**src/rtl/hazard_pkg.sv**
```systemverilog
// Shared types and constants for the semiMIPS hazard/halt controller and ctrlsigmux.
// State encodings are fixed so the state register can be probed in waveforms by value.
package hazard_pkg;

    typedef enum logic [1:0] {
        RUN   = 2'b00,
        DRAIN = 2'b01,
        HALT  = 2'b10
    } state_e;

    // Select values for ctrlsigmux: live control signals or a NOP bubble.
    localparam logic SEL_CTRL = 1'b0;
    localparam logic SEL_NOP  = 1'b1;

endpackage

```
**src/rtl/satcounter.sv**
```systemverilog
// Parameterised saturating up-counter with asynchronous active-high reset.
// Holds at all-ones instead of wrapping.
module satcounter #(
    parameter int W = 16
) (
    input  logic         clk,
    input  logic         rst,
    input  logic         inc_i,
    output logic [W-1:0] cnt_o
);

    logic [W-1:0] cnt_q;
    logic [W-1:0] cnt_d;

    always_comb begin
        cnt_d = cnt_q;
        if (inc_i && (cnt_q != '1)) begin
            cnt_d = cnt_q + W'(1);
        end
    end

    // NOTE: state registers use non-blocking assignment so all flops update together at the edge.
    always_ff @(posedge clk or posedge rst) begin
        if (rst) begin
            cnt_q <= '0;
        end else begin
            cnt_q <= cnt_d;
        end
    end

    assign cnt_o = cnt_q;

endmodule

```
**src/rtl/hazard_ctrl.sv**
```systemverilog
// ID-stage hazard and halt controller: load-use stalls, MEM-resolved branch flushes,
// and a counted pipeline drain after fin before reporting halted.
module hazard_ctrl
    import hazard_pkg::*;
#(
    parameter int DRAINCYC = 3,
    parameter int CNTW     = 16
) (
    input  logic            clk,
    input  logic            rst,
    input  logic [4:0]      idrs,
    input  logic [4:0]      idrt,
    input  logic            idusers,
    input  logic            idusert,
    input  logic            idfin,
    input  logic            exmemrd,
    input  logic [4:0]      exwreg,
    input  logic            memtaken,
    output logic            ctrlsig,
    output logic            pcwr,
    output logic            ifidwr,
    output logic            ifidflush,
    output logic            exmemflush,
    output logic            halted,
    output logic [CNTW-1:0] stallcnt
);

    localparam int DCW = (DRAINCYC < 1) ? 1 : $clog2(DRAINCYC + 1);

    state_e         state_q, state_d;
    logic [DCW-1:0] dcnt_q, dcnt_d;
    logic           halted_q;
    logic           lu;
    logic           count_lu;

    // Register 0 is hard-wired, so a load targeting it never creates a real dependency.
    assign lu = exmemrd && (exwreg != 5'd0) &&
                ((idusers && (exwreg == idrs)) || (idusert && (exwreg == idrt)));

    // NOTE: every output and next-state is given a default first so no latch is inferred.
    always_comb begin
        state_d    = state_q;
        dcnt_d     = dcnt_q;
        ctrlsig    = SEL_CTRL;
        pcwr       = 1'b1;
        ifidwr     = 1'b1;
        ifidflush  = 1'b0;
        exmemflush = 1'b0;
        count_lu   = 1'b0;

        unique case (state_q)
            RUN: begin
                if (memtaken) begin
                    ctrlsig    = SEL_NOP;
                    ifidflush  = 1'b1;
                    exmemflush = 1'b1;
                end else if (lu) begin
                    ctrlsig  = SEL_NOP;
                    pcwr     = 1'b0;
                    ifidwr   = 1'b0;
                    count_lu = 1'b1;
                end else if (idfin) begin
                    pcwr    = 1'b0;
                    ifidwr  = 1'b0;
                    state_d = DRAIN;
                    dcnt_d  = DCW'(DRAINCYC);
                end
            end

            DRAIN: begin
                if (memtaken) begin
                    // fin turned out to be on the wrong path: flush it and resume fetching.
                    ctrlsig    = SEL_NOP;
                    ifidflush  = 1'b1;
                    exmemflush = 1'b1;
                    state_d    = RUN;
                    dcnt_d     = '0;
                end else begin
                    ctrlsig = SEL_NOP;
                    pcwr    = 1'b0;
                    ifidwr  = 1'b0;
                    dcnt_d  = dcnt_q - DCW'(1);
                    if (dcnt_q <= DCW'(1)) begin
                        state_d = HALT;
                    end
                end
            end

            HALT: begin
                ctrlsig = SEL_NOP;
                pcwr    = 1'b0;
                ifidwr  = 1'b0;
            end

            default: begin
                state_d = RUN;
                dcnt_d  = '0;
            end
        endcase
    end

    always_ff @(posedge clk or posedge rst) begin
        if (rst) begin
            state_q  <= RUN;
            dcnt_q   <= '0;
            halted_q <= 1'b0;
        end else begin
            state_q  <= state_d;
            dcnt_q   <= dcnt_d;
            halted_q <= (state_d == HALT);
        end
    end

    assign halted = halted_q;

    satcounter #(
        .W(CNTW)
    ) u_stallcnt (
        .clk   (clk),
        .rst   (rst),
        .inc_i (count_lu),
        .cnt_o (stallcnt)
    );

endmodule

```
**config.mk**
```make
export PLATFORM = asap7
export DESIGN_NAME = hazard_ctrl
export DESIGN_NICKNAME = d
export VERILOG_FILES = /design/src/rtl/hazard_pkg.sv /design/src/rtl/satcounter.sv /design/src/rtl/hazard_ctrl.sv
export SDC_FILE = /design/constraint.sdc
export NUM_CORES = 1
export LEC_CHECK = 0
export ABC_AREA = 0
export BUFFER_PORTS_ARGS = -buffer_cell BUFx4_ASAP7_75t_R
export CORE_ASPECT_RATIO = 1.4
export CORE_MARGIN = 1.5
export CORE_UTILIZATION = 52
export CORNER = BC
export DETAILED_ROUTE_END_ITERATION = 8
export GPL_ROUTABILITY_DRIVEN = 0
export MAX_ROUTING_LAYER = M5
export PLACE_DENSITY = 0.9
export SLEW_MARGIN = 20
export SYNTH_ARGS = -nofsm -noshare
export SYNTH_HDL_FRONTEND = slang
export SYNTH_SLANG_ARGS = --single-unit
```
**constraint.sdc**
```tcl
# times in ps, capacitances in fF
create_clock -name clk -period 300 [get_ports clk]
set_input_delay 60 -clock clk [delete_from_list [all_inputs] [get_ports clk]]
set_output_delay 60 -clock clk [all_outputs]
set_load 5 [all_outputs]
```
Yosys cells after proc, flatten, opt, wreduce, memory -nomap -nowiden
Index checks and enable logic that the tools add are counted.
Widths: inputs -> output; s select.
{ "word_totals": {"word_cells": 50, "reg_bits": 21} }
{ "classes": {"n_reduce_logical": 11, "mux": 22, "n_lt_le_gt_ge": 1, "addsub": 2, "bitwise_logic": 1, "eq_ne": 9} }
{ "op_table": {"columns": ["operator", "count"], "rows": [
  ["$mux 2", 9],
  ["$add 16x1->16 const B", 1],
  ["$ne 16x16->1 const B", 1],
  ["$pmux 2 s3", 2],
  ["$eq 5x5->1", 2],
  ["$mux 1", 9],
  ["$ne 2x2->1 const B", 3],
  ["$logic_and 1x1->1", 5],
  ["$reduce_bool 5->1", 1],
  ["$eq 2x2->1 const B", 2],
  ["$reduce_and 4->1", 1],
  ["$reduce_or 2->1", 2],
  ["$pmux 1 s3", 1],
  ["$eq 2x1->1 const B", 1],
  ["$le 2x1->1 const B", 1],
  ["$logic_not 2->1", 1],
  ["$pmux 1 s2", 1],
  ["$sub 2x1->2 const B", 1],
  ["$logic_or 1x1->1", 1],
  ["$not 1->1", 1]
]} }

Depth between registers and ports, before layout
Gate-level depths: netlist (run 1).
{ "logic_depth": {"depth_word": 8, "mapped_depth": 8, "mapped_depth_nobuf": 5} }

By module
Synthesis (run 1) repeated with hierarchy kept, for this count alone.
{ "hier_totals": {"hier_cells": 151, "area_unflattened_um2": 20.718} }
{ "modules_own_cells": {"columns": ["mod", "area_per_inst_um2", "cells_per_inst", "instances"], "rows": [
  ["satcounter", 13.297, 91, 1],
  ["hazard_ctrl", 7.421, 60, 1]
]} }

Least setup slack after synthesis (run 1)
Ideal clock, no wire load.
{ "synth_timing": {"kind": "input-to-output", "startpoint": "in idrs[0]", "endpoint": "out pcwr", "setup_slack_ps": 12.9, "t_arrival_ps": 227.1, "stages": 8, "path_cell_list": "XNOR2x2 AND2x2 AO32x1 BUFx3 BUFx3 NAND2x1 AO221x1 BUFx2"} }
{ "synth_via": {"elab_chain_cells": 7} }
{ "synth_rtl": {"columns": ["item", "line_no", "source"], "rows": [
  ["from (decl)", "hazard_ctrl.sv:11", "input logic [4:0] idrs,"],
  ["$eq 5x5->1", "hazard_ctrl.sv:38", "((idusers && (exwreg == idrs)) || (idusert && (exwreg == idrt)));"],
  ["$logic_and 1x1->1", "hazard_ctrl.sv:38", null],
  ["$logic_or 1x1->1", "hazard_ctrl.sv:38", null],
  ["$logic_and 1x1->1", "hazard_ctrl.sv:37", "assign lu = exmemrd && (exwreg != 5'd0) &&"],
  ["$mux 1 (2 in series)", null, null],
  ["$pmux 1 s3", null, null],
  ["to (decl)", "hazard_ctrl.sv:20", "output logic pcwr,"]
]} }
Every way passes these cells.

Final worst setup path (run 1)
{ "layout_timing": {"startpoint": "in exwreg[4]", "endpoint": "out ifidwr"} }
{ "layout_via": {"elab_chain_cells": 7} }
{ "layout_rtl": {"columns": ["item", "line_no", "source"], "rows": [
  ["from (decl)", "hazard_ctrl.sv:17", "input logic [4:0] exwreg,"],
  ["$eq 5x5->1", "hazard_ctrl.sv:38", null],
  ["$logic_and 1x1->1", "hazard_ctrl.sv:38", null],
  ["$logic_or 1x1->1", "hazard_ctrl.sv:38", null],
  ["$logic_and 1x1->1 *", "hazard_ctrl.sv:37", null],
  ["$mux 1 *", "hazard_ctrl.sv:57", "end else if (lu) begin"],
  ["$mux 1 *", "hazard_ctrl.sv:53", "if (memtaken) begin"],
  ["$pmux 1 s3 *", "hazard_ctrl.sv:51", "unique case (state_q)"],
  ["to (decl)", "hazard_ctrl.sv:21", "output logic ifidwr,"]
]} }
Mark *: on every way between the ends. The rest lies on a longest branch, timed or not.

==> results of run 1 <==
worst paths after layout:
kind                                      startpoint                    to  slack (ps)  depth (start not counted)
worst max-delay path                       exwreg[4]                ifidwr          38                          7
worst min-delay path             u_stallcnt.cnt_o[6]   u_stallcnt.cnt_o[6]          42                          1
worst max register to register  u_stallcnt.cnt_o[10]   u_stallcnt.cnt_o[9]          78                          5
worst min register to register   u_stallcnt.cnt_o[6]   u_stallcnt.cnt_o[6]          42                          1
max in group asynchronous                        rst  u_stallcnt.cnt_o[13]         223                          2
min in group asynchronous                        rst   u_stallcnt.cnt_o[5]          55                          2
logic make-up (layout without fill, tap and decap cells):
kind of cell	Yosys count	after routing
other cells	1	20
simple gates	44	44
compound gates	15	15
xor+xnor	24	24
flops	20	20
buf+inv	33	74
synth_stat cells (all sizes together):
| cell | number |
|---|---|
| AND2 | 5 |
| AND3 | 8 |
| AND4 | 10 |
| AND5 | 8 |
| AO21 | 6 |
| AO221 | 1 |
| AO32 | 2 |
| AOI21 | 3 |
| BUF | 8 |
| DFFASRHQN | 20 |
| INV | 25 |
| NAND2 | 2 |
| NOR2 | 5 |
| OA21 | 2 |
| OAI21 | 1 |
| OR2 | 1 |
| OR4 | 4 |
| OR5 | 1 |
| TIEHI | 1 |
| XNOR2 | 24 |
power breakdown:
part / internal [mW] / switching [mW]
Clock: 0.0156 / 0.0340
Combinational: 0.0604 / 0.0598
Sequential: 0.100 / 0.0145
registers in the layout (all words and copies together), names as in the netlist:
name	cells
u_stallcnt.cnt_o	16
dcnt_q	2
halted	1
state_q	1
layout make-up:
cell class,instances,area share (%)
multi-input combinational,83,38.48
inverter,25,4.225
timing repair buffer,45,17.63
clock inverter,1,0.2817
sequential,20,29.30
tie,20,3.380
tap,52,5.859
clock buffer,3,0.8451
through the flow:
step / hold slack [ps] / util (%) / cell area, sq um
floorplan: 39.62 / - / 20.19
global placement: 41.05 / 71.05 / 25.59
detailed placement: 41.77 / 71.05 / 25.59
CTS: 42.20 / 71.86 / 25.88
global route: 43.33 / 71.86 / 25.88
finish: 42.30 / 71.86 / 25.88
metal layers:
metal  wire length [um]  vias up  track usage [%]
M1                    -      545                -
M7                    0        -                -
M3                  210      111            12.94
M5                   17        0            2.477
M2                  125      750            11.13
M6                    0        0                -
M4                   49       16            2.828
==> results.md, run 1 <==
* Via density at around 5.7
* # setup viols final at 0
* Root Driver: BUFx2
* Place WS at a little under 40 ps
* CP Class: input pin to primary output
* Yosys reg bits at 20
* Critical path endpoint category: primary output
* # H-tree levels at 1
* Post-DP HPWL at between 300 and 400 um
* Slew @ Worst Pin at between 100 and 150 ps
* Post-Layout Cell Count at between 200 and 250
* Register area at ~7.6 sq um
* Clock buffer depth at 2
* Die Area at roughly 83 sq um
* CP cell instances: BUFx4 -> XNOR2x2 -> AND4x1 -> AO32x1 -> NAND2x1 -> AO221x1 -> BUFx4
* Core box area at 36.01 sq um
* Fin. Hold Viols at 0
* Slowest-stage cell, CP: AO221x1
* Main combinational cell family by area after synthesis: simple AND/OR/NAND/NOR gates
* Die width at around 8.2 um
* Setup tns final at 0 ps
* Period Utilization, post-route at between 80 and 90%
* Post-synthesis compound-gate area fraction at approximately 8%
* Row Count at 26
* Post-synth top area share at between 30% and 40%
* Leading area contributor after synthesis: DFFASRHQNx1
* Nets at 220
* DR iter-0 viols at between 50 and 60
* Worst path required time at between 200 and 250 ps
* Inserted Diodes at 0
* Pin count of the biggest net entering global routing at 21
* Critical path peak fanout at 3
* Drt wl/cell at between 1.5 and 2 um
* First-pass GRT wire length at about 660 um
* Hold crit path type: flop to flop
* Kind of start point of the critical path: input pin
* WL final at between 400 and 500 um
* Delay-heaviest family, CP: compound AO/OA/AOI/OAI gates
* Synth area leaders: DFFASRHQNx1 (39%), XNOR2x2 (12%), XNOR2x1 (9.0%)
* Seq/Total Area, Yosys at 39.16%
* Total Power at roughly 0.28 mW
* DRT Pass-1 Iters at 3
* CP dominant cell by count: BUFx4
* Final Max Tran Viols at 0
* Buf+Inv Stages, Crit Path at 2
* Final min period at about 260 ps
* Fill cells at 183
* Setup bufs post-CTS at 0
* XOR/XNOR Fraction of Synth Area at 20.63%
* Ys Warns at 1
* Number of global-route vias before repair at 1481
* Clk_skew at just over 4 ps
* Cts bufs inserted at 3
* Routed vias at about 1400
* Worst-Skew Late Latency at between 30 and 40 ps
* Outcome: finished clean
* Adder-Cell Fraction of Synth Area at 0%
* Most frequent cells in the layout: BUFx4 (43), INVx1 (25), DFFASRHQNx1 (20), TIEHIx1 (20), XNOR2x2 (14)
* ANT nets after route at 0
* Simple-Gate Fraction of Synth Area at between 20% and 30%
* Max-Cap Viols at 0
* Avg Inst Size Synth at around 0.14 sq um
* Yosys cell types at 24
* Commonest non-fill, non-tap cell in the layout: BUFx4
* RSZ-0062 raised after global routing: no
* CTS tree: built
* Final setup margin at 38.10 ps
* I/O Pins at 44
* Syn Inst Count at about 140
* Leakage at ~18 nW
* Post-CTS Resized at 0
* Remaining DRCs at 0
* # hold bufs at CTS at 0
* PD cells at 11000 mW/mm^2
* Share of layout cells above drive strength 1 at a little under 40%
* Clock transition at path regs at ~29 ps
* Worst EP arrival at around 200 ps
* Die Y at approximately 10 um
* Initial Utilization at ~54%
* Gr usage total at around 7.9%
* Area delta synth->final at 33.66%
* Worst vdd ir at between 6 and 7 mV
* Multi-input combinational cell area at 9.958 sq um
* GRT Residual Overflow at 0
* Clock sink total at 20
* Placed insts at approximately 250
* Post-synth design cell area at ~19 sq um
* Largest stage delay on the critical path at 24 ps
* Max Freq at around 3800 MHz
* Port Buffers at 43
* Slew headroom at roughly three fifths
(Power assumes the default switching activity.)
==> run 2, diff against run 1 <==
- CORE_UTILIZATION: 52 -> 53
- PLACE_DENSITY: 0.9 -> 0.91
- SYNTH_HIERARCHICAL: not set -> 1
- SYNTH_MINIMUM_KEEP_SIZE: not set -> 0
==> results.md, run 2 <==
* Utilization after layout at 74.86%
* Final Max Tran Viols at 0
* Kind of start point of the critical path: flop
* CP cell instances: BUFx3 -> INVx1 -> OA211x2 -> AO21x1 -> AOI21x1 -> BUFx4
* Number of global-route vias before repair at 1573
* Outcome: finished clean
* Clock transition at path regs at 29 ps
* Final setup margin at a little over 40 ps
* Final min period at approximately 260 ps
* RSZ-0062 raised after global routing: no
* Switch Pwr at between 0.15 and 0.2 mW
* Die Y at just over 10 um
* Fill cells at between 150 and 200
* Sequential share of power at 31.1%
* Logic pwr share at around 57%
* Fin. Hold Viols at 0
* Leakage at roughly 17 nW
* Setup tns final at 0 ps
* Max Freq at between 3000 and 4000 MHz
* Yosys reg bits at 20
* Cts bufs inserted at 3
* Port Buffers at 43
* Worst EP arrival at 200 ps
* Root Driver: BUFx2
* Commonest cells post-synth: INVx1 (24), DFFASRHQNx1 (20), XNOR2x2 (20), AND3x1 (9)
* CTS tree: built
* Row Count at 26
* WL final at ~450 um
* Die Area at approximately 86 sq um
* Avg Inst Size Synth at ~0.14 sq um
* Critical path endpoint category: primary output
* Asr flop ratio synth at between 90% and 100%
* Pin count of the biggest net entering global routing at 17
* First-pass GRT wire length at 708 um
* Clk pwr share at between 10 and 15%
* Max reg flops at 16
* Core box area at ~37 sq um
* Post-synth top area share at 36.59%
* Simple-Gate Fraction of Synth Area at roughly a quarter
* I/O Pins at between 40 and 50
* Period Utilization, post-route at 86.58%
* Place WS at around 20 ps
* Critical path peak fanout at 12
* Yosys cell types at 29
* Clock sink total at 20
* Gr usage total at 8.133%
* Routed vias at between 1500 and 2000
* Worst-Skew Late Latency at 36 ps
* Most frequent cells in the layout: BUFx4 (43), INVx1 (24), XNOR2x2 (20), DFFASRHQNx1 (20), TIEHIx1 (20)
* GRT Residual Overflow at 0
* Setup bufs post-CTS at 0
* Slew @ Worst Pin at 98.97 ps
* Die width at between 8 and 9 um
* CP Class: flop to primary output
* Max-Cap Viols at 0
* P_int at 0.2467 mW
* Leading area contributor after synthesis: DFFASRHQNx1
* Ys flop type: DFFASRHQNx1
* Most numerous cell in the Yosys netlist: INVx1
* XOR/XNOR Fraction of Synth Area at 18.02%
* Synth area leaders: DFFASRHQNx1 (37%), XNOR2x2 (15%), INVx1 (5.1%)
* # hold bufs at CTS at 0
* Post-synth design cell area at around 21 sq um
* Drt wl/cell at between 1.5 and 2 um
* Remaining DRCs at 0
* Critical Path Source: state_q[0]
* Worst path required time at roughly 240 ps
* DRT Pass-1 Iters at 2
* PD cells at approximately 16000 mW/mm^2
* DR iter-0 viols at 16
* Ys Warns at 33
* Initial Utilization at 56.34%
* Worst vdd ir at about 6.0 mV
* Syn Inst Count at approximately 150
* Post-synthesis compound-gate area fraction at between 10% and 20%
* Reg-to-Reg Start: halted
* Seq/Total Area, Yosys at between 30% and 40%
* Total Power at approximately 0.44 mW
* Sw Share at between 40% and 50%
* Slowest-stage cell, CP: DFFASRHQNx1
* Nets at roughly 240
* # H-tree levels at 1
* Via density at roughly 6.0
* Clock buffer depth at 2
* Post-CTS Resized at 0
* Post-DP HPWL at ~390 um
* Hold crit path type: input pin to asynchronous set/reset pin
* Slew headroom at approximately 70%
* Largest stage delay on the critical path at ~44 ps
* Area delta synth->final at 32.87%
* ANT nets after route at 0
* Adder-Cell Fraction of Synth Area at 0%
* Share of layout cells above drive strength 1 at a little under half
* # setup viols final at 0
* Clk_skew at between 3 and 4 ps
* Commonest non-fill, non-tap cell in the layout: BUFx4
* Inserted Diodes at 0
* Main combinational cell family by area after synthesis: simple AND/OR/NAND/NOR gates
run 2: cell types whose count changed after synthesis, moves of 3 or more:
cell | before | now
OR2x2 | 1 | 6
AO21x1 | 6 | 3
OR5x1 | 1 | 4
OA21x2 | 2 | 6
OR4x2 | 0 | 3
OR3x1 | 0 | 4
XNOR2x2 | 14 | 20
XNOR2x1 | 10 | 3
AND5x1 | 8 | 0
AND4x2 | 5 | 1
OR3x2 | 0 | 3
OA211x2 | 0 | 4
run 2: cells by family (layout without fill, tap and decap cells):
kind of cell,after synthesis,after routing
flip-flops,20,20
XOR/XNOR,23,23
buffers and inverters,29,74
AO/OA/AOI/OAI,23,23
AND/OR/NAND/NOR,54,54
other,2,20
run 2: final timing paths:
check,to,slack [ps],cells after the start
max in group asynchronous,u_stallcnt/cnt_o[15],231,2
setup reg to reg,u_stallcnt/cnt_o[14],81,6
hold / removal,dcnt_q[0],27,2
setup / recovery,pcwr,40,6
hold reg to reg,u_stallcnt/cnt_o[15],40,1
min in group clk,u_stallcnt/cnt_o[15],40,1
run 2: per-layer routing:
layer	vias up	routed length [um]	GRT usage [%]
M1	607	-	-
M5	0	24	2.571
M2	869	134	10.39
M6	0	0	-
M7	-	0	-
M3	87	261	15.02
M4	27	31	1.866
run 2: power by group through the flow:
stage                     logic, mW  clock network (mW)  registers (mW)
after CTS                     0.251              0.0495           0.135
after global placement        0.245                   0           0.136
after global routing          0.259              0.0517           0.136
final                         0.250              0.0498           0.135
after floorplan               0.197                   0           0.132
after detailed placement      0.251                   0           0.138
run 2: cell type report:
class	count	area (sq um)	share of cell area [%]
inverter	24	1.050	3.814
tie	20	0.8748	3.178
multi-input combinational	100	11.56	42.00
clock buffer	3	0.2187	0.7945
tap	52	1.516	5.508
clock inverter	1	0.07290	0.2648
sequential	20	7.582	27.54
timing repair buffer	46	4.651	16.90
run 2: stage by stage:
step	cells	cell area [sq um]	hold slack, ps
floorplan	169	21.51	37.72
global placement	262	27.24	39.81
detailed placement	262	27.24	39.71
CTS	266	27.53	27.09
global route	266	27.53	27.26
finish	266	27.53	26.79
run 2: worst max-delay path, delay by kind of cell (launching register included):
family / cells / cell delay [ps]
DFF: 1 / 44
AOI/OAI and AO/OA: 3 / 54
buffers and inverters: 3 / 65
==> run 3, diff against run 2 <==
- clock period: 300 -> 240 ps (I/O delays scaled with it)
==> results.md, run 3 (synthesis results as in run 2) <==
* Outcome: finished clean
* RSZ-0062 raised after global routing: no
* Post-CTS Resized at 0
* Clk_skew at ~3.0 ps
* Number of global-route vias before repair at between 1500 and 2000
* Die Area at ~86 sq um
* CTS tree: built
* Initial Utilization at between 50% and 60%
* Final min period at roughly 240 ps
* Total Power at 0.5373 mW
* First-pass GRT wire length at roughly 730 um
* Share of layout cells above drive strength 1 at between 40% and 50%
* Hold crit path type: input pin to asynchronous set/reset pin
* Clock sink total at 20
* Largest stage delay on the critical path at around 25 ps
* Register area at between 7 and 8 sq um
* Die Y at ~10 um
* Sequential share of power at between 30% and 40%
* Routed vias at around 1600
* Worst-Skew Late Latency at ~34 ps
* Max-Cap Viols at 0
* Commonest non-fill, non-tap cell in the layout: BUFx4
* Leakage at ~18 nW
* Remaining DRCs at 0
* Slew @ Worst Pin at about 97 ps
* Clock transition at path regs at roughly 23 ps
* Row Count at 26
* Most frequent cells in the layout: BUFx4 (43), INVx1 (23), XNOR2x2 (20), DFFASRHQNx1 (20), TIEHIx1 (20)
* Utilization after layout at 76.13%
* Nets at about 240
* Period Utilization, post-route at between 90% and 100%
* Worst path required time at about 190 ps
* Clock buffer depth at 2
* I/O Pins at 44
* Sw Share at roughly 42%
* P_int at slightly above 0.3 mW
* # hold bufs at CTS at 0
* Root Driver: BUFx2
* Worst vdd ir at between 10 and 15 mV
* DRT Pass-1 Iters at 4
* CP dominant cell by count: BUFx4
* Final Max Tran Viols at 0
* Drt wl/cell at roughly 1.7 um
* Logic pwr share at just under 60%
* Slew headroom at between 60% and 70%
* Slowest-stage cell, CP: AND4x1
* ANT nets after route at 0
* # setup viols final at 0
* GRT Residual Overflow at 0
* Critical path peak fanout at 3
* Pin count of the biggest net entering global routing at 17
* Area delta synth->final at 35.12%
* Post-DP HPWL at roughly 390 um
* Setup bufs post-CTS at 0
* Clk pwr share at about 10%
* WL final at 448 um
* Fin. Hold Viols at 0
* Max reg flops at 16
* Core box area at between 30 and 40 sq um
* Inserted Diodes at 0
* Kind of start point of the critical path: input pin
* PD cells at roughly 19000 mW/mm^2
* Via density at roughly 5.8
* Multi-input combinational cell area at 11.56 sq um
* DR iter-0 viols at 33
* Fill cells at 185
* Max Freq at roughly 4300 MHz
* WHS at 18.05 ps
* # H-tree levels at 1
* Cts bufs inserted at 3
* Gr usage total at ~8.4%
* CP Class: input pin to primary output
* CP cell instances: BUFx4 -> XNOR2x2 -> AND4x1 -> AO32x2 -> BUFx3 -> AOI21x1 -> BUFx4
* Port Buffers at 43
* Critical path endpoint category: primary output
* Worst EP arrival at between 150 and 200 ps
* Die width at approximately 8.3 um
* Switch Pwr at between 0.2 and 0.25 mW
==> run 3: path summary, 6_finish.rpt <==
kind	startpoint	endpoint	slack [ps]	depth (start not counted)
worst max-delay path	exwreg[1]	pcwr	5	7
worst min-delay path	rst	state_q[0]	18	2
worst max register to register	halted	u_stallcnt/cnt_o[14]	50	6
worst min register to register	u_stallcnt/cnt_o[15]	u_stallcnt/cnt_o[15]	41	1
max in group asynchronous	rst	u_stallcnt/cnt_o[8]	184	2
min in group clk	u_stallcnt/cnt_o[15]	u_stallcnt/cnt_o[15]	41	1
==> run 3: final cells by class <==
cell class                      instances  share of cell area, %
Timing Repair Buffer                   52                  18.49
Sequential cell                        20                  27.08
Multi-Input combinational cell        100                  41.30
Tap cell                               52                  5.417
Clock buffer                            3                 0.7813
Tie cell                               20                  3.125
Inverter                               24                  3.802
==> run 3: critical path: cells and delay by family <==
kind                   cells  cell delay [ps]
XOR/XNOR                   1               21
AND/OR/NAND/NOR            1               25
buffers and inverters      3               57
AO/OA/AOI/OAI              2               33
==> run 3: power groups by stage <==
stage                     clock network, mW  logic [mW]  registers (mW)
after detailed placement                  0       0.318           0.169
after floorplan                           0       0.247           0.165
after CTS                            0.0530       0.319           0.166
after global placement                    0       0.312           0.169
final                                0.0536       0.317           0.166
after global routing                 0.0559       0.329           0.169
==> run 3: per-stage QoR <==
step                      setup TNS, ps  std cells  instance area (sq um)  setup slack, ps
after floorplan                  -33.04        169                  21.52           -9.232
after global placement           -114.8        268                  27.77           -18.11
after detailed placement         -136.3        268                  27.77           -20.60
after CTS                             0        271                  27.99            5.047
after global routing                  0        271                  27.99            1.733
final                                 0        271                  27.99            4.958
==> run 3: metal layers <==
metal  GRT usage [%]  wire length (um)
M6                 -                 0
M4             2.967                51
M3             14.81               248
M2             11.20               134
M5             2.151                13
M7                 -                 0
